`src/rtl/univ_shift_reg_if.sv`:
```
`default_nettype none
// +------------------------------------------------------------------------+
// | Module      : univ_shift_reg_if                                        |
// | Description : Control/data bundle for univ_shift_reg. The master       |
// |               drives enable, mode, parallel and serial inputs; the     |
// |               slave (the register) returns its contents, serial taps   |
// |               and frame-counter status.                                |
// | Ports       : en, mode[2:0], in_data[WIDTH], ser_in_l, ser_in_r        |
// |               out_data[WIDTH], ser_out_msb, ser_out_lsb,               |
// |               shift_cnt[CNT_W], frame_done                             |
// | Revision    : 1.0  initial release                                     |
// +------------------------------------------------------------------------+
interface univ_shift_reg_if #(
  parameter int WIDTH = 8
);
  localparam int CNT_W = $clog2(WIDTH);

  logic             en;
  logic [2:0]       mode;
  logic [WIDTH-1:0] in_data;
  logic             ser_in_l;
  logic             ser_in_r;
  logic [WIDTH-1:0] out_data;
  logic             ser_out_msb;
  logic             ser_out_lsb;
  logic [CNT_W-1:0] shift_cnt;
  logic             frame_done;

  modport master (
    output en, mode, in_data, ser_in_l, ser_in_r,
    input  out_data, ser_out_msb, ser_out_lsb, shift_cnt, frame_done
  );

  modport slave (
    input  en, mode, in_data, ser_in_l, ser_in_r,
    output out_data, ser_out_msb, ser_out_lsb, shift_cnt, frame_done
  );
endinterface
`default_nettype wire

```
`src/rtl/univ_shift_reg.sv`:
```
`default_nettype none
// +------------------------------------------------------------------------+
// | Module      : univ_shift_reg                                           |
// | Description : Parametrised universal shift register with clock enable. |
// |               Modes: HOLD, SHL, SHR, ROTL, ROTR, LOAD, ASR, CLR.       |
// |               Optional frame counter (macro USR_FRAME_CNT_EN) counts   |
// |               shifts since the last LOAD/CLR and pulses frame_done     |
// |               for one cycle after every WIDTH-th shift. Without the    |
// |               macro, shift_cnt and frame_done are tied to 0.           |
// | Ports       : clk   - rising-edge clock                                |
// |               reset - asynchronous reset, active low                   |
// |               bus   - univ_shift_reg_if.slave (en, mode, in_data,      |
// |                       ser_in_l/r in; out_data, ser_out_msb/lsb,        |
// |                       shift_cnt, frame_done out)                       |
// | Revision    : 1.0  initial release                                     |
// +------------------------------------------------------------------------+
module univ_shift_reg #(
  parameter int WIDTH = 8  // must match the WIDTH of the connected interface
) (
  input  wire logic            clk,
  input  wire logic            reset,
  univ_shift_reg_if.slave      bus
);

  localparam int CNT_W = $clog2(WIDTH);

  localparam logic [2:0] MODE_HOLD = 3'b000;
  localparam logic [2:0] MODE_SHL  = 3'b001;
  localparam logic [2:0] MODE_SHR  = 3'b010;
  localparam logic [2:0] MODE_ROTL = 3'b011;
  localparam logic [2:0] MODE_ROTR = 3'b100;
  localparam logic [2:0] MODE_LOAD = 3'b101;
  localparam logic [2:0] MODE_ASR  = 3'b110;
  localparam logic [2:0] MODE_CLR  = 3'b111;

  logic [WIDTH-1:0] r_q;
  logic [WIDTH-1:0] w_q_next;

  always_comb begin
    w_q_next = r_q;
    case (bus.mode)
      MODE_HOLD: w_q_next = r_q;
      MODE_SHL:  w_q_next = {r_q[WIDTH-2:0], bus.ser_in_l};
      MODE_SHR:  w_q_next = {bus.ser_in_r, r_q[WIDTH-1:1]};
      MODE_ROTL: w_q_next = {r_q[WIDTH-2:0], r_q[WIDTH-1]};
      MODE_ROTR: w_q_next = {r_q[0], r_q[WIDTH-1:1]};
      MODE_LOAD: w_q_next = bus.in_data;
      MODE_ASR:  w_q_next = {r_q[WIDTH-1], r_q[WIDTH-1:1]};
      MODE_CLR:  w_q_next = '0;
      default:   w_q_next = r_q;
    endcase
  end

  always_ff @(posedge clk or negedge reset) begin
    if (!reset) begin
      r_q <= '0;
    end else if (bus.en) begin
      r_q <= w_q_next;
    end
  end

  assign bus.out_data    = r_q;
  assign bus.ser_out_msb = r_q[WIDTH-1];
  assign bus.ser_out_lsb = r_q[0];

`ifdef USR_FRAME_CNT_EN
  logic [CNT_W-1:0] r_cnt;
  logic             r_frame_done;
  logic             w_shift;
  logic             w_restart;

  assign w_shift   = (bus.mode == MODE_SHL)  || (bus.mode == MODE_SHR) ||
                     (bus.mode == MODE_ROTL) || (bus.mode == MODE_ROTR) ||
                     (bus.mode == MODE_ASR);
  assign w_restart = (bus.mode == MODE_LOAD) || (bus.mode == MODE_CLR);

  // frame_done defaults low every cycle so it can only ever be a one-cycle
  // pulse, including when frames run back to back.
  always_ff @(posedge clk or negedge reset) begin
    if (!reset) begin
      r_cnt        <= '0;
      r_frame_done <= 1'b0;
    end else begin
      r_frame_done <= 1'b0;
      if (bus.en) begin
        if (w_restart) begin
          r_cnt <= '0;
        end else if (w_shift) begin
          if (r_cnt == CNT_W'(WIDTH - 1)) begin
            r_cnt        <= '0;
            r_frame_done <= 1'b1;
          end else begin
            r_cnt <= r_cnt + CNT_W'(1);
          end
        end
      end
    end
  end

  assign bus.shift_cnt  = r_cnt;
  assign bus.frame_done = r_frame_done;
`else
  assign bus.shift_cnt  = '0;
  assign bus.frame_done = 1'b0;
`endif

endmodule
`default_nettype wire

```
`src/flat_wrapper.sv`:
```
// flat-port wrapper written by rule: the top's interface ports become plain ports
module univ_shift_reg_flat 
#(
  parameter int WIDTH = 8                                                    
)
  (clk, reset, bus_en, bus_mode, bus_in_data, bus_ser_in_l, bus_ser_in_r, bus_out_data, bus_ser_out_msb, bus_ser_out_lsb, bus_shift_cnt, bus_frame_done);
  univ_shift_reg_if #(.WIDTH(WIDTH)) bus_i ();
  input  wire logic clk;
  input  wire logic reset;
  input wire logic [$bits(bus_i.en)-1:0] bus_en;
  input wire logic [$bits(bus_i.mode)-1:0] bus_mode;
  input wire logic [$bits(bus_i.in_data)-1:0] bus_in_data;
  input wire logic [$bits(bus_i.ser_in_l)-1:0] bus_ser_in_l;
  input wire logic [$bits(bus_i.ser_in_r)-1:0] bus_ser_in_r;
  output wire logic [$bits(bus_i.out_data)-1:0] bus_out_data;
  output wire logic [$bits(bus_i.ser_out_msb)-1:0] bus_ser_out_msb;
  output wire logic [$bits(bus_i.ser_out_lsb)-1:0] bus_ser_out_lsb;
  output wire logic [$bits(bus_i.shift_cnt)-1:0] bus_shift_cnt;
  output wire logic [$bits(bus_i.frame_done)-1:0] bus_frame_done;
  assign bus_i.en = bus_en;
  assign bus_i.mode = bus_mode;
  assign bus_i.in_data = bus_in_data;
  assign bus_i.ser_in_l = bus_ser_in_l;
  assign bus_i.ser_in_r = bus_ser_in_r;
  assign bus_out_data = bus_i.out_data;
  assign bus_ser_out_msb = bus_i.ser_out_msb;
  assign bus_ser_out_lsb = bus_i.ser_out_lsb;
  assign bus_shift_cnt = bus_i.shift_cnt;
  assign bus_frame_done = bus_i.frame_done;
  univ_shift_reg #(.WIDTH(WIDTH)) u_core (.clk(clk), .reset(reset), .bus(bus_i));
endmodule
```
`config.mk`:
```
export PLATFORM = ihp-sg13g2
export DESIGN_NAME = univ_shift_reg_flat
export DESIGN_NICKNAME = d
export VERILOG_FILES = /design/src/rtl/univ_shift_reg_if.sv /design/src/rtl/univ_shift_reg.sv /design/src/flat_wrapper.sv
export SDC_FILE = /design/constraint.sdc
export NUM_CORES = 1
export LEC_CHECK = 0
export ABC_AREA = 1
export BUFFER_PORTS_ARGS = -buffer_cell sg13g2_buf_2
export CORE_AREA = 18 18 81 84
export DETAILED_ROUTE_END_ITERATION = 7
export DIE_AREA = 0 0 99 102
export PLACE_DENSITY = 0.66
export SLEW_MARGIN = 20
export SYNTH_ARGS = -nofsm -noshare
export SYNTH_HDL_FRONTEND = slang
export SYNTH_SLANG_ARGS = --single-unit
```
`constraint.sdc`:
```
create_clock -name clk -period 0.8 [get_ports clk]
set_input_delay 0 -clock clk [delete_from_list [all_inputs] [get_ports clk]]
set_output_delay 0 -clock clk [all_outputs]
set_load 0.01 [all_outputs]
```
# Word level (Yosys, flattened, before mapping)
# Cells that the tools add are included.
dict set report word_totals {
  register_bits 8
  word_cells 15
  output_inout_bits 14
}
dict set report classes {
  bitwise_logic 2
  reduce_logical 3
  eq_ne 7
  mux 1
}
# cell count
set ops {}
lappend ops {{$pmux W8 S7} 1}
lappend ops {{$eq A3 B3 Y1 const B} 4}
lappend ops {{$eq A3 B2 Y1 const B} 2}
lappend ops {{$eq A3 B1 Y1 const B} 1}
lappend ops {{$logic_not A3 Y1} 1}
lappend ops {{$reduce_and A3 Y1} 1}
lappend ops {{$not A1 Y1} 2}
lappend ops {{$reduce_and A2 Y1} 1}

# Depth between registers and ports, before layout
# Gate-level depths: netlist of run 1.
dict set report depth {
  word_depth 3
  mapped_depth 8
  depth_no_buf 7
}

# Least setup slack after synthesis of run 1
# Ideal clock, no wire load.
dict set report synth_timing {
  path_kind {flip-flop to flip-flop}
  startpoint {register u_core.r_q[7] (netlist: u_core.bus.out_data[7])}
  endpoint {register u_core.r_q[0] (netlist: u_core.bus.out_data[0])}
  path_slack_ns 0.203
  arrival_ns 0.478
  t_required_ns 0.681
  stages_incl_launch_ff 7
  setup_time_ns 0.119
  path_cell_list {dfrbpq_1 inv_1 nand2_1 nand3_1 nand2_2 nor2_2 nor2b_1}
}
dict set report synth_via {
  elab_chain_cells 1
}
# element line
set synth_lines {}
lappend synth_lines {{start: declaration} univ_shift_reg.sv:36} ;# logic [WIDTH-1:0] r_q;
lappend synth_lines {{start signal: assignment} univ_shift_reg.sv:58} ;# r_q <= w_q_next;
lappend synth_lines {{$pmux W8 S7} univ_shift_reg.sv:41} ;# case (bus.mode)
# No other way between the ends.
# A chain may end at the register's enable or synchronous reset.

# Worst setup path after layout of run 1
# Same ends and word-level chain as after synthesis.

==> reports/results.env, run 1 <==
MIN-DELAY-PATH-CLASS='in2async'
CTS_MAX_LEVEL=1
TIMING.FINAL.MAX_SLEW_VIOLATIONS=0
VIAS_IN_THE_FIRST_GLOBAL_ROUTE=658
AVGROUTEDWIREPERCELL_MICRONS=21.1
POWER.SEQUENTIAL.FRACTION_PCT=60.8
DRT_ITER0_MARKERS=32
DRT.ANTENNA.VIOLATING_NETS=0
DETAILROUTE.VIA_COUNT=629
SUM_NEG_SETUP_SLACK_NS=0
REQUIRED_NS=0.84
PERIOD_MINUS_SLACK_NS=0.648
AREA_GROWTH_PCT=15.5
MULTI_INPUT_AREA_SQ_UM=651
DIEAREA_SQ_UM=10100
SYNTHDISTINCTLIBCELLS=17
REMAINING_DRC_ERRORS=0
DATA_ARRIVAL_AT_THE_ENDPOINT_OF_THE_CRITICAL_PATH_NS=0.68
SYNTHESIS.INSTANCES=99
WORST_SETUP_PATH_START_KIND='flip-flop'
FINISH.NET_COUNT=143
RSZ0062_AT_GRT='false'
GRT_PASS1_WL_MM=4.10
SYN-MEAN-INSTANCE-AREA_SQ_UM=12.2
DESIGN.PORTCOUNT=30
VDD_IR_MAX_mV=5.39
PLACE_CONGESTION=0.492
POWER_DENSITY_nW_PER_UM2=767
CLK_PATH_BUF_DEPTH=2
SEQUENTIAL_CELL_AREA_SQ_UM=392
RUN_STATUS='completed'
DRT_PRE_ANTENNA_ITERS=4
CTSROOTBUFFERMASTER='sg13g2_buf_2'
POST_SYNTHESIS_INSTANCE_AREA_SQ_UM=1200
WORSTREGTOREGCELLS=6
DIODE_COUNT=0
LAYOUT.FILLER_CELLS=290
TOTAL_LEAKAGE_POWER_nW=166
MAX_FANOUT_VIOLATION_COUNT=0
CTS_TREE='done'
YOSYS.AREA.TOP_TYPE='sg13g2_dfrbpq_1'
FIN_SKEW_NS=0.00256
NUMCLOCKSINKS=8
BUFFER_PORTS.INSERTED=25
CTS_INSERTED_BUFFERS=3
TIMING_WORST_SETUP_PATH_TYPE='reg2reg'
CLOCK_LATENCY_NS=0.15
ROWS=17
ANTENNA_VIOLATIONS_BEFORE_REPAIR=0
POSTROUTEWIRELENGTH_MM=2.63
TIGHTESTPINTRANSITION_NS=0.146
GRT_START_MAX_NET_PINS=9
FP.COREAREA_SQ_UM=4010
FINAL_HOLD_VIOL_COUNT=0
GLOBALROUTE.TOTALOVERFLOW=0
COMB_POWER_SHARE_PCT=24.4
CLKSLEWWORSTSETUPHOLDPATHS_NS=0.05
POSTCTSSETUPBUFFERS=0
END_KIND='flip-flop'
POST_DRT_VIA_CELL_RATIO=5.03
SYNTH.TOP_CELL.AREA_SHARE_PCT=32.5
CRIT_PATH_MAX_FANOUT=5
TIMING.FINAL.CRIT_SHARE_PCT=81.0
DIE_Y_MICRONS=102
P_SW_SHARE_PCT=24.3
SETUP_VIOL=0
N_TAP_CELL=0
CLOCK_POWER_SHARE_PCT=14.9
NUMBER_OF_FLIP_FLOPS_UNDER_THE_LARGEST_REGISTER_NAME=8
HOLDBUFCOUNTCTS=0
POWER.NET_SWITCHING_W=0.000259
START_UTIL_PCT=30.0
LAYOUT_COMMONEST_CELL='sg13g2_buf_2'
SYNTH-SEQ-CELLS=8
CAP_VIOLATIONS=0
MOST-COMMON-LAYOUT-CELLS='sg13g2_buf_2 (29), sg13g2_nand2_1 (25), sg13g2_nor2_1 (16)'
FMAX_GHz=1.54
FIN_WORST_HOLD_SLACK_NS=0.104
GRT_UTIL_ALL_LAYERS_PCT=3.83
FP.DIEW_MICRONS=99
LAYOUT-DRIVE-GT1-SHARE_PCT=35.2
DETAILED_PLACE_HPWL_MM=2.18
SYNTH.TOP_CELLS.BY_AREA='sg13g2_dfrbpq_1 (33%), sg13g2_nand2_1 (15%), sg13g2_nor2_1 (9.6%), sg13g2_nor2b_1 (6.8%), sg13g2_nand2_2 (5.4%)'
SYNTH-WARNING-COUNT=1
CTS_RESIZED=0
SYNTH-SEQ-AREA-SHARE_PCT=32.5
MAX-SLEW-MARGIN-REL_PCT=94.2
POWER.INTERNAL_W=0.000808
-- power groups by stage --
| stage | Clock, W | Sequential [W] | Combinational [W] |
|---|---|---|---|
| finish | 0.000159 | 0.000649 | 0.000260 |
| global route | 0.000176 | 0.000658 | 0.000290 |
| CTS | 0.000163 | 0.000650 | 0.000264 |
| detailed placement | 0 | 0.000657 | 0.000261 |
| global placement | 0 | 0.000653 | 0.000263 |
| floorplan | 0 | 0.000658 | 0.000157 |
-- worst paths after layout --
kind                                        start  slack, ns                     end
max in group asynchronous                   reset       0.67  u_core.bus.out_data[0]
min in group clk                   bus_in_data[6]       0.11  u_core.bus.out_data[6]
setup / recovery           u_core.bus.out_data[7]       0.15  u_core.bus.out_data[0]
hold / removal                              reset       0.10  u_core.bus.out_data[4]
setup reg to reg           u_core.bus.out_data[7]       0.15  u_core.bus.out_data[0]
hold reg to reg            u_core.bus.out_data[2]       0.34  u_core.bus.out_data[2]
-- synth_stat cells --
library cell / instances
sg13g2_nand2_2: 6
sg13g2_nand3_1: 6
sg13g2_buf_8: 1
sg13g2_dfrbpq_1: 8
sg13g2_nor2b_1: 9
sg13g2_nor2_1: 16
sg13g2_nor2_2: 6
sg13g2_a21oi_1: 6
sg13g2_buf_16: 1
sg13g2_a21oi_2: 1
sg13g2_inv_1: 3
sg13g2_buf_1: 6
sg13g2_nand2_1: 25
sg13g2_tielo: 1
sg13g2_nand2b_1: 2
sg13g2_inv_8: 1
sg13g2_inv_2: 1
-- metal layers --
layer	wire, microns	track usage (%)	vias up
Metal4	58	0	0
Metal3	1210	6.24	11
Metal1	-	-	354
Metal5	0	0	-
Metal2	1370	9.36	264
-- cell type report --
type	instances	share of cell area, %
tie	4	2.09
sequential	8	28.2
inverter	5	3.00
multi-input combinational	77	46.8
timing repair buffer	28	18.0
clock buffer	3	1.96
-- worst max-delay path, stage by stage (launching register included) --
cell and delay, ns:
sg13g2_dfrbpq_1 0.23, sg13g2_inv_1 0.05, sg13g2_nand2_1 0.04, sg13g2_nand3_1 0.10, sg13g2_nand2_2 0.05, sg13g2_nor2_2 0.03, sg13g2_nor2b_1 0.04
-- logic make-up (layout without fill, tap and decap cells) --
group,after synthesis,count (layout),share of synthesized area (%)
AOI/OAI and AO/OA,7,7,5.72
DFF,8,8,32.5
buffers and inverters,13,36,12.8
other,1,4,0.602
and+or+nand+nor,70,70,48.3
-- metrics by stage --
step	worst slack, ns	utilization, %	instance area, sq um	cells	power (W)
2_1_floorplan	0.203	-	1230	102	0.000815
3_3_place_gp	0.127	34.0	1360	122	0.000916
3_5_place_dp	0.129	34.0	1360	122	0.000918
4_1_cts	0.147	34.7	1390	125	0.00108
5_1_grt	0.0578	34.7	1390	125	0.00112
6_report	0.152	34.7	1390	125	0.00107
(Power assumes the default switching activity.)
==> run 2, diff against run 1 <==
--- a/config.mk
+++ b/config.mk
@@ -5,12 +5,12 @@
 export SDC_FILE = /design/constraint.sdc
 export NUM_CORES = 1
 export LEC_CHECK = 0
-export ABC_AREA = 1
+export ABC_AREA = 0
 export BUFFER_PORTS_ARGS = -buffer_cell sg13g2_buf_2
 export CORE_AREA = 18 18 81 84
 export DETAILED_ROUTE_END_ITERATION = 7
 export DIE_AREA = 0 0 99 102
-export PLACE_DENSITY = 0.66
+export PLACE_DENSITY = 0.63
 export SLEW_MARGIN = 20
 export SYNTH_ARGS = -nofsm -noshare
 export SYNTH_HDL_FRONTEND = slang
==> reports/results.env, run 2 <==
CLOCK_LATENCY_NS=0.15  # about the same
SYNTH-SEQ-AREA-SHARE_PCT=35.6  # was 32.5%
VDD_IR_MAX_mV=3.85  # was 5.39 mV
SYNTH-SEQ-CELLS=8  # unchanged
SETUP_VIOL=0  # unchanged
MAX-SLEW-MARGIN-REL_PCT=91.8  # was 94.2%
NUMCLOCKSINKS=8  # unchanged
LAYOUT-DRIVE-GT1-SHARE_PCT=29.7  # was 35.2%
CLKSLEWWORSTSETUPHOLDPATHS_NS=0.04  # was 0.05 ns
SYNTH.TOP_CELLS.BY_AREA='sg13g2_dfrbpq_1 (36%), sg13g2_o21ai_1 (14%), sg13g2_a22oi_1 (6.9%), sg13g2_buf_1 (5.3%), sg13g2_mux2_1 (4.9%)'  # was sg13g2_dfrbpq_1 (33%), sg13g2_nand2_1 (15%), sg13g2_nor2_1 (9.6%), sg13g2_nor2b_1 (6.8%), sg13g2_nand2_2 (5.4%)
GRT_START_MAX_NET_PINS=9  # unchanged
FINAL_HOLD_VIOL_COUNT=0  # unchanged
DIODE_COUNT=0  # unchanged
SYNTHESIS.INSTANCES=82  # was 99
DETAILED_PLACE_HPWL_MM=2.25  # was 2.18 mm
POSTCTSSETUPBUFFERS=0  # unchanged
POWER_DENSITY_nW_PER_UM2=794  # was 767 nW/um^2
DRT_PRE_ANTENNA_ITERS=4  # unchanged
DP_SLACK_NS=0.0705  # was 0.129 ns
WORST_SETUP_PATH_START_KIND='flip-flop'  # unchanged
FP.DIEW_MICRONS=99  # unchanged
DIEAREA_SQ_UM=10100  # unchanged
SUM_NEG_SETUP_SLACK_NS=0  # unchanged
TIGHTESTPINTRANSITION_NS=0.204  # was 0.146 ns
END_KIND='flip-flop'  # unchanged
SYNTH-WARNING-COUNT=1  # unchanged
LAYOUT_COMMONEST_CELL='sg13g2_buf_2'  # unchanged
FP.COREAREA_SQ_UM=4010  # unchanged
NUMBER_OF_FLIP_FLOPS_UNDER_THE_LARGEST_REGISTER_NAME=8  # unchanged
MOST-COMMON-LAYOUT-CELLS='sg13g2_buf_2 (29), sg13g2_o21ai_1 (17), sg13g2_buf_1 (8), sg13g2_dfrbpq_1 (8)'  # was sg13g2_buf_2 (29), sg13g2_nand2_1 (25), sg13g2_nor2_1 (16)
CRIT_PATH_MAX_FANOUT=6  # was 5
CTSROOTBUFFERMASTER='sg13g2_buf_2'  # unchanged
YOSYS.AREA.TOP_TYPE='sg13g2_dfrbpq_1'  # unchanged
ANTENNA_VIOLATIONS_BEFORE_REPAIR=0  # unchanged
DRT.ANTENNA.VIOLATING_NETS=0  # unchanged
PLACE_CONGESTION=0.514  # was 0.492
TIMING.FINAL.MAX_SLEW_VIOLATIONS=0  # unchanged
HOLDBUFCOUNTCTS=0  # unchanged
CTS_MAX_LEVEL=1  # unchanged
MIN-DELAY-PATH-CLASS='in2reg'  # was in2async
CTS_RESIZED=0  # unchanged
ROWS=17  # unchanged
POST_DRT_VIA_CELL_RATIO=5.27  # was 5.03
GLOBALROUTE.TOTALOVERFLOW=0  # unchanged
DESIGN.PORTCOUNT=30  # unchanged
AVGROUTEDWIREPERCELL_MICRONS=23.7  # was 21.1 microns
GRT_UTIL_ALL_LAYERS_PCT=3.82  # was 3.83%
LAYOUT.CORE_UTILIZATION_PCT=33.2  # was 34.7%
SYNTH.MOST_COMMON_CELL='sg13g2_o21ai_1'  # was sg13g2_nand2_1
FIN_SKEW_NS=0.00271  # was 0.00256 ns
SYN-MEAN-INSTANCE-AREA_SQ_UM=13.4  # was 12.2 sq um
POST-ROUTE-WORST-SETUP-SLACK_NS=0.114  # was 0.152 ns
FMAX_GHz=1.46  # was 1.54 GHz
WORSTREGTOREGCELLS=4  # was 6
CTS_INSERTED_BUFFERS=3  # unchanged
DATA_ARRIVAL_AT_THE_ENDPOINT_OF_THE_CRITICAL_PATH_NS=0.72  # was 0.68 ns
N_TAP_CELL=0  # unchanged
SYNTH_FF_TYPE='sg13g2_dfrbpq_1'  # unchanged
REMAINING_DRC_ERRORS=0  # unchanged
FINISH.NET_COUNT=129  # was 143
AREA_GROWTH_PCT=20.8  # was 15.5%
HOLD_PATH_DEPTH=3
BUFFER_PORTS.INSERTED=25  # unchanged
VIAS_IN_THE_FIRST_GLOBAL_ROUTE=624  # was 658
CAP_VIOLATIONS=0  # unchanged
CLK_PATH_BUF_DEPTH=2  # unchanged
REQUIRED_NS=0.83  # was 0.84 ns
PERIOD_MINUS_SLACK_NS=0.686  # was 0.648 ns
RUN_STATUS='completed'  # unchanged
TOTAL_LEAKAGE_POWER_nW=170  # was 166 nW
DETAILROUTE.VIA_COUNT=585  # was 629
DRT_ITER0_MARKERS=32  # unchanged
FIN_WORST_HOLD_SLACK_NS=0.0682  # was 0.104 ns
CTS_TREE='done'  # unchanged
YOSYS-TOP-CELLS-COUNT='sg13g2_o21ai_1 (17), sg13g2_buf_1 (8), sg13g2_dfrbpq_1 (8), sg13g2_a22oi_1 (7), sg13g2_nand2_1 (7)'  # was sg13g2_nand2_1 (25), sg13g2_nor2_1 (16), sg13g2_nor2b_1 (9), sg13g2_dfrbpq_1 (8)
POSTROUTEWIRELENGTH_MM=2.63  # about the same
DIE_Y_MICRONS=102  # unchanged
DESIGN_POWER_TOTAL_W=0.00106  # was 0.00107 W
GRT_PASS1_WL_MM=4.08  # was 4.10 mm
SYNTHDISTINCTLIBCELLS=21  # was 17
POST_SYNTHESIS_INSTANCE_AREA_SQ_UM=1100  # was 1200 sq um
MAX_FANOUT_VIOLATION_COUNT=0  # unchanged
TIMING_WORST_SETUP_PATH_TYPE='reg2reg'  # unchanged
TIMING.FINAL.CRIT_SHARE_PCT=85.7  # was 81.0%
SYNTH.TOP_CELL.AREA_SHARE_PCT=35.6  # was 32.5%
RSZ0062_AT_GRT='false'  # unchanged
START_UTIL_PCT=27.5  # was 30.0%
[run 2: metrics by stage]
step,std cells,instance area [sq um]
after floorplan,85,1120
after global routing,111,1330
after global placement,108,1300
after CTS,111,1330
after detailed placement,108,1300
final,111,1330
[run 2: path summary, 6_finish.rpt]
path                       slack [ns]                     end              startpoint
max                              0.11  u_core.bus.out_data[7]  u_core.bus.out_data[0]
min                              0.07  u_core.bus.out_data[7]                  bus_en
min reg2reg                      0.32  u_core.bus.out_data[3]  u_core.bus.out_data[3]
max in group asynchronous        0.67  u_core.bus.out_data[0]                   reset
max reg2reg                      0.11  u_core.bus.out_data[7]  u_core.bus.out_data[0]
min in group asynchronous        0.10  u_core.bus.out_data[2]                   reset
[run 2: where the power goes]
part / switching [W] / total [W] / internal [W]
sequential: 0.0000430 / 0.000655 / 0.000612
clock: 0.0000778 / 0.000152 / 0.0000739
combinational: 0.000129 / 0.000250 / 0.000121
[run 2: cells by family (layout without fill, tap and decap cells)]
kind of cell,after synthesis,after routing,synth area share (%)
AO/OA/AOI/OAI,27,27,23.4
XOR/XNOR,1,1,1.32
AND/OR/NAND/NOR,27,27,21.8
flip-flops,8,8,35.6
other,1,4,0.659
multiplexers,3,3,4.94
buffers and inverters,15,41,12.4
[run 2: layout make-up]
class                           count  area (sq um)
Fill cell                         287          2680
Clock buffer                        3          27.2
Tie cell                            4          29.0
Sequential cell                     8           392
Inverter                            4          21.8
Multi-Input combinational cell     58           566
Timing Repair Buffer               34           294
[run 2: worst max-delay path, stage by stage, from the launching register on]
cell	delay (ns)
sg13g2_dfrbpq_1	0.22
sg13g2_o21ai_1	0.11
sg13g2_a22oi_1	0.07
sg13g2_nor3_1	0.11
sg13g2_a21oi_1	0.05
[run 2: per-layer routing]
metal / global-route usage (%) / part of all wire, % / routed length (microns)
Metal4: 0 / 0 / 0
Metal5: 0 / 0 / 0
Metal3: 6.47 / 47 / 1220
Metal2: 9.03 / 53 / 1410
==> run 3, diff against run 2 <==
--- a/config.mk
+++ b/config.mk
@@ -10,6 +10,8 @@
 export CORE_AREA = 18 18 81 84
 export DETAILED_ROUTE_END_ITERATION = 7
 export DIE_AREA = 0 0 99 102
+export GPL_TIMING_DRIVEN = 0
+export MAX_ROUTING_LAYER = Metal4
 export PLACE_DENSITY = 0.63
 export SLEW_MARGIN = 20
 export SYNTH_ARGS = -nofsm -noshare
==> reports/results.env, run 3 (synthesis gave the netlist of run 2 again) <==
COMB_POWER_SHARE_PCT=25.1  # was 23.6%
CAP_VIOLATIONS=0  # unchanged
CTSROOTBUFFERMASTER='sg13g2_buf_2'  # unchanged
VDD_IR_MAX_mV=6.97  # was 3.85 mV
CLK_PATH_BUF_DEPTH=2  # unchanged
CTS_TREE='done'  # unchanged
DETAILED_PLACE_HPWL_MM=2.33  # was 2.25 mm
FIN_WORST_HOLD_SLACK_NS=0.0479  # was 0.0682 ns
LAYOUT-DRIVE-GT1-SHARE_PCT=31.1  # was 29.7%
TIMING.REG2REG.SETUP_SLACK_NS=0.11  # about the same
FIN_SKEW_NS=0.00317  # was 0.00271 ns
NON_FILLER_INSTANCE_COUNT_AFTER_LAYOUT=119  # was 111
FP.DIEW_MICRONS=99  # unchanged
VIAS_IN_THE_FIRST_GLOBAL_ROUTE=670  # was 624
HOLDBUFCOUNTCTS=0  # unchanged
DETAILROUTE.VIA_COUNT=641  # was 585
HOLD_END='u_core.bus.out_data[0]'  # was u_core.bus.out_data[7]
CLKSLEWWORSTSETUPHOLDPATHS_NS=0.06  # was 0.04 ns
PERIOD_MINUS_SLACK_NS=0.748  # was 0.686 ns
RR_STARTPOINT='u_core.bus.out_data[0]'  # unchanged
BUFFER_PORTS.INSERTED=24  # was 25
HOLD_STARTPOINT='bus_en'  # unchanged
GRT_UTIL_ALL_LAYERS_PCT=5.56  # was 3.82%
CTS_INSERTED_BUFFERS=3  # unchanged
DESIGN_POWER_TOTAL_W=0.00110  # was 0.00106 W
TIMING.FINAL.CRIT_SHARE_PCT=93.5  # was 85.7%
WORSTREGTOREGCELLS=4  # unchanged
AREA_GROWTH_PCT=29.8  # was 20.8%
DIE_Y_MICRONS=102  # unchanged
CRIT_PATH_TOP_DELAY_CELL='sg13g2_o21ai_1'  # was sg13g2_dfrbpq_1
POWER.NET_SWITCHING_W=0.000274  # was 0.000249 W
SETUP_VIOL=0  # unchanged
CTS_MAX_LEVEL=1  # unchanged
HOLD_PATH_DEPTH=3  # unchanged
AVGROUTEDWIREPERCELL_MICRONS=23.7  # about the same
MIN-DELAY-PATH-CLASS='in2reg'  # unchanged
GRT_START_MAX_NET_PINS=9  # unchanged
DRT.ANTENNA.VIOLATING_NETS=0  # unchanged
DRT_ITER0_MARKERS=41  # was 32
ANTENNA_VIOLATIONS_BEFORE_REPAIR=0  # unchanged
TOTAL_LEAKAGE_POWER_nW=166  # was 170 nW
RSZ0062_AT_GRT='false'  # unchanged
END_KIND='flip-flop'  # unchanged
CRIT_PATH_MAX_FANOUT=8  # was 6
CRIT_BUF_INV=4  # was 0
PATH_CELLS='buf_8 -> buf_2 -> or2_1 -> o21ai_1 -> buf_8 -> buf_4 -> nand2_2 -> o21ai_1'  # was o21ai_1 -> a22oi_1 -> nor3_1 -> a21oi_1
GLOBALROUTE.TOTALOVERFLOW=0  # unchanged
POWER_DENSITY_nW_PER_UM2=769  # was 794 nW/um^2
TIMING_WORST_SETUP_PATH_TYPE='in2reg'  # was reg2reg
START_UTIL_PCT=27.5  # unchanged
REGTOREGENDPOINT='u_core.bus.out_data[7]'  # unchanged
POSTROUTEWIRELENGTH_MM=2.83  # was 2.63 mm
DRT_PRE_ANTENNA_ITERS=4  # unchanged
DATA_ARRIVAL_AT_THE_ENDPOINT_OF_THE_CRITICAL_PATH_NS=0.78  # was 0.72 ns
PATH_DELAY_FAMILY='buffers and inverters'  # was compound AO/OA/AOI/OAI gates
NUMCLOCKSINKS=8  # unchanged
MOST-COMMON-LAYOUT-CELLS='sg13g2_buf_2 (30), sg13g2_o21ai_1 (17), sg13g2_buf_1 (12)'  # was sg13g2_buf_2 (29), sg13g2_o21ai_1 (17), sg13g2_buf_1 (8), sg13g2_dfrbpq_1 (8)
CLOCK_POWER_SHARE_PCT=15.7  # was 14.4%
FP.COREAREA_SQ_UM=4010  # unchanged
POST_DRT_VIA_CELL_RATIO=5.39  # was 5.27
POST-PLACE-CELLS=114  # was 108
REQUIRED_NS=0.83  # about the same
DIODE_COUNT=0  # unchanged
CRIT_START='bus_mode[2]'  # was u_core.bus.out_data[0]
WORST_SETUP_PATH_START_KIND='primary input'  # was flip-flop
CRIT_PATH_MAX_INCR_DELAY_NS=0.16  # was 0.22 ns
LAYOUT_COMMONEST_CELL='sg13g2_buf_2'  # unchanged
MAX-SLEW-MARGIN-REL_PCT=91.2  # was 91.8%
MAX_FANOUT_VIOLATION_COUNT=0  # unchanged
TIMING.FINAL.MAX_SLEW_VIOLATIONS=0  # unchanged
LAYOUT.FILLER_CELLS=283  # was 287
P_SW_SHARE_PCT=24.9  # was 23.6%
TIGHTESTPINTRANSITION_NS=0.221  # was 0.204 ns
ROWS=17  # unchanged
FMAX_GHz=1.34  # was 1.46 GHz
DIEAREA_SQ_UM=10100  # unchanged
LAYOUT.CORE_UTILIZATION_PCT=35.7  # was 33.2%
DESIGN.PORTCOUNT=30  # unchanged
POWER.SEQUENTIAL.FRACTION_PCT=59.3  # was 62.0%
REMAINING_DRC_ERRORS=0  # unchanged
POWER.INTERNAL_W=0.000825  # was 0.000807 W
N_TAP_CELL=0  # unchanged
NUMBER_OF_FLIP_FLOPS_UNDER_THE_LARGEST_REGISTER_NAME=8  # unchanged
PLACE_CONGESTION=0.631  # was 0.514
FINISH.NET_COUNT=137  # was 129
RUN_STATUS='completed'  # unchanged
CLOCK_LATENCY_NS=0.16  # was 0.15 ns
FINAL_HOLD_VIOL_COUNT=0  # unchanged
GRT_PASS1_WL_MM=4.36  # was 4.08 mm
run 3: cell count changes in the layout (fill, tap and decap cells not counted), sizes merged:
cell / before / now
buf: 37 / 45
run 3: cell type report:
class / instances / area, sq um / area share, %
tie cells: 4 / 29.0 / 2.03
repair buffers: 31 / 279 / 19.5
inverters: 4 / 21.8 / 1.52
clock buffers: 3 / 27.2 / 1.90
flip-flops and latches: 8 / 392 / 27.4
plain buffers: 11 / 114 / 7.99
multi-input cells: 58 / 566 / 39.6
run 3: how the worst max path moves through the flow:
stage,to,slack (ns),cells after the start
after global placement,u_core.bus.out_data[4],0.03,6
after CTS,u_core.bus.out_data[3],0.00005,8
after floorplan,u_core.bus.out_data[3],0.12,6
after global routing,u_core.bus.out_data[3],0.001,8
final,u_core.bus.out_data[3],0.05,8
after detailed placement,u_core.bus.out_data[3],-0.33,8
run 3: what timing repair did:
| item | 4_1_cts | 5_1_grt |
|---|---|---|
| setup buffers | 1 | 1 |
| setup endpoints to repair | 6 | 7 |
| gates resized for setup | 2 | 2 |
| pin swaps | 1 | 1 |
run 3: power groups by stage:
| stage | clock network, W | logic (W) | registers (W) |
|---|---|---|---|
| floorplan | 0 | 0.000140 | 0.000663 |
| global placement | 0 | 0.000257 | 0.000661 |
| detailed placement | 0 | 0.000269 | 0.000661 |
| CTS | 0.000174 | 0.000272 | 0.000653 |
| global route | 0.000194 | 0.000304 | 0.000660 |
| finish | 0.000172 | 0.000275 | 0.000652 |
run 3: per-layer routing:
layer   up-vias  global-route usage, %  wire length (microns)
Metal1      351                      -                      -
Metal2      282                   9.69                   1510
Metal3        8                   6.69                   1290
Metal4        0                      0                     27
Metal5        -                      -                      0
run 3: metrics by stage:
step / instance area [sq um] / worst slack [ns] / setup TNS (ns)
6_report: 1430 / 0.0523 / 0
5_1_grt: 1430 / 0.000988 / 0
4_1_cts: 1420 / 0.0000524 / 0
3_5_place_dp: 1380 / -0.327 / -1.85
3_3_place_gp: 1340 / 0.0292 / 0
2_1_floorplan: 1120 / 0.124 / 0
run 3: worst reg2reg max path, stage by stage, from the launching register on:
cell and delay (ns):
sg13g2_dfrbpq_1 0.23, sg13g2_o21ai_1 0.12, sg13g2_a22oi_1 0.08, sg13g2_nor3_1 0.10, sg13g2_a21oi_1 0.04
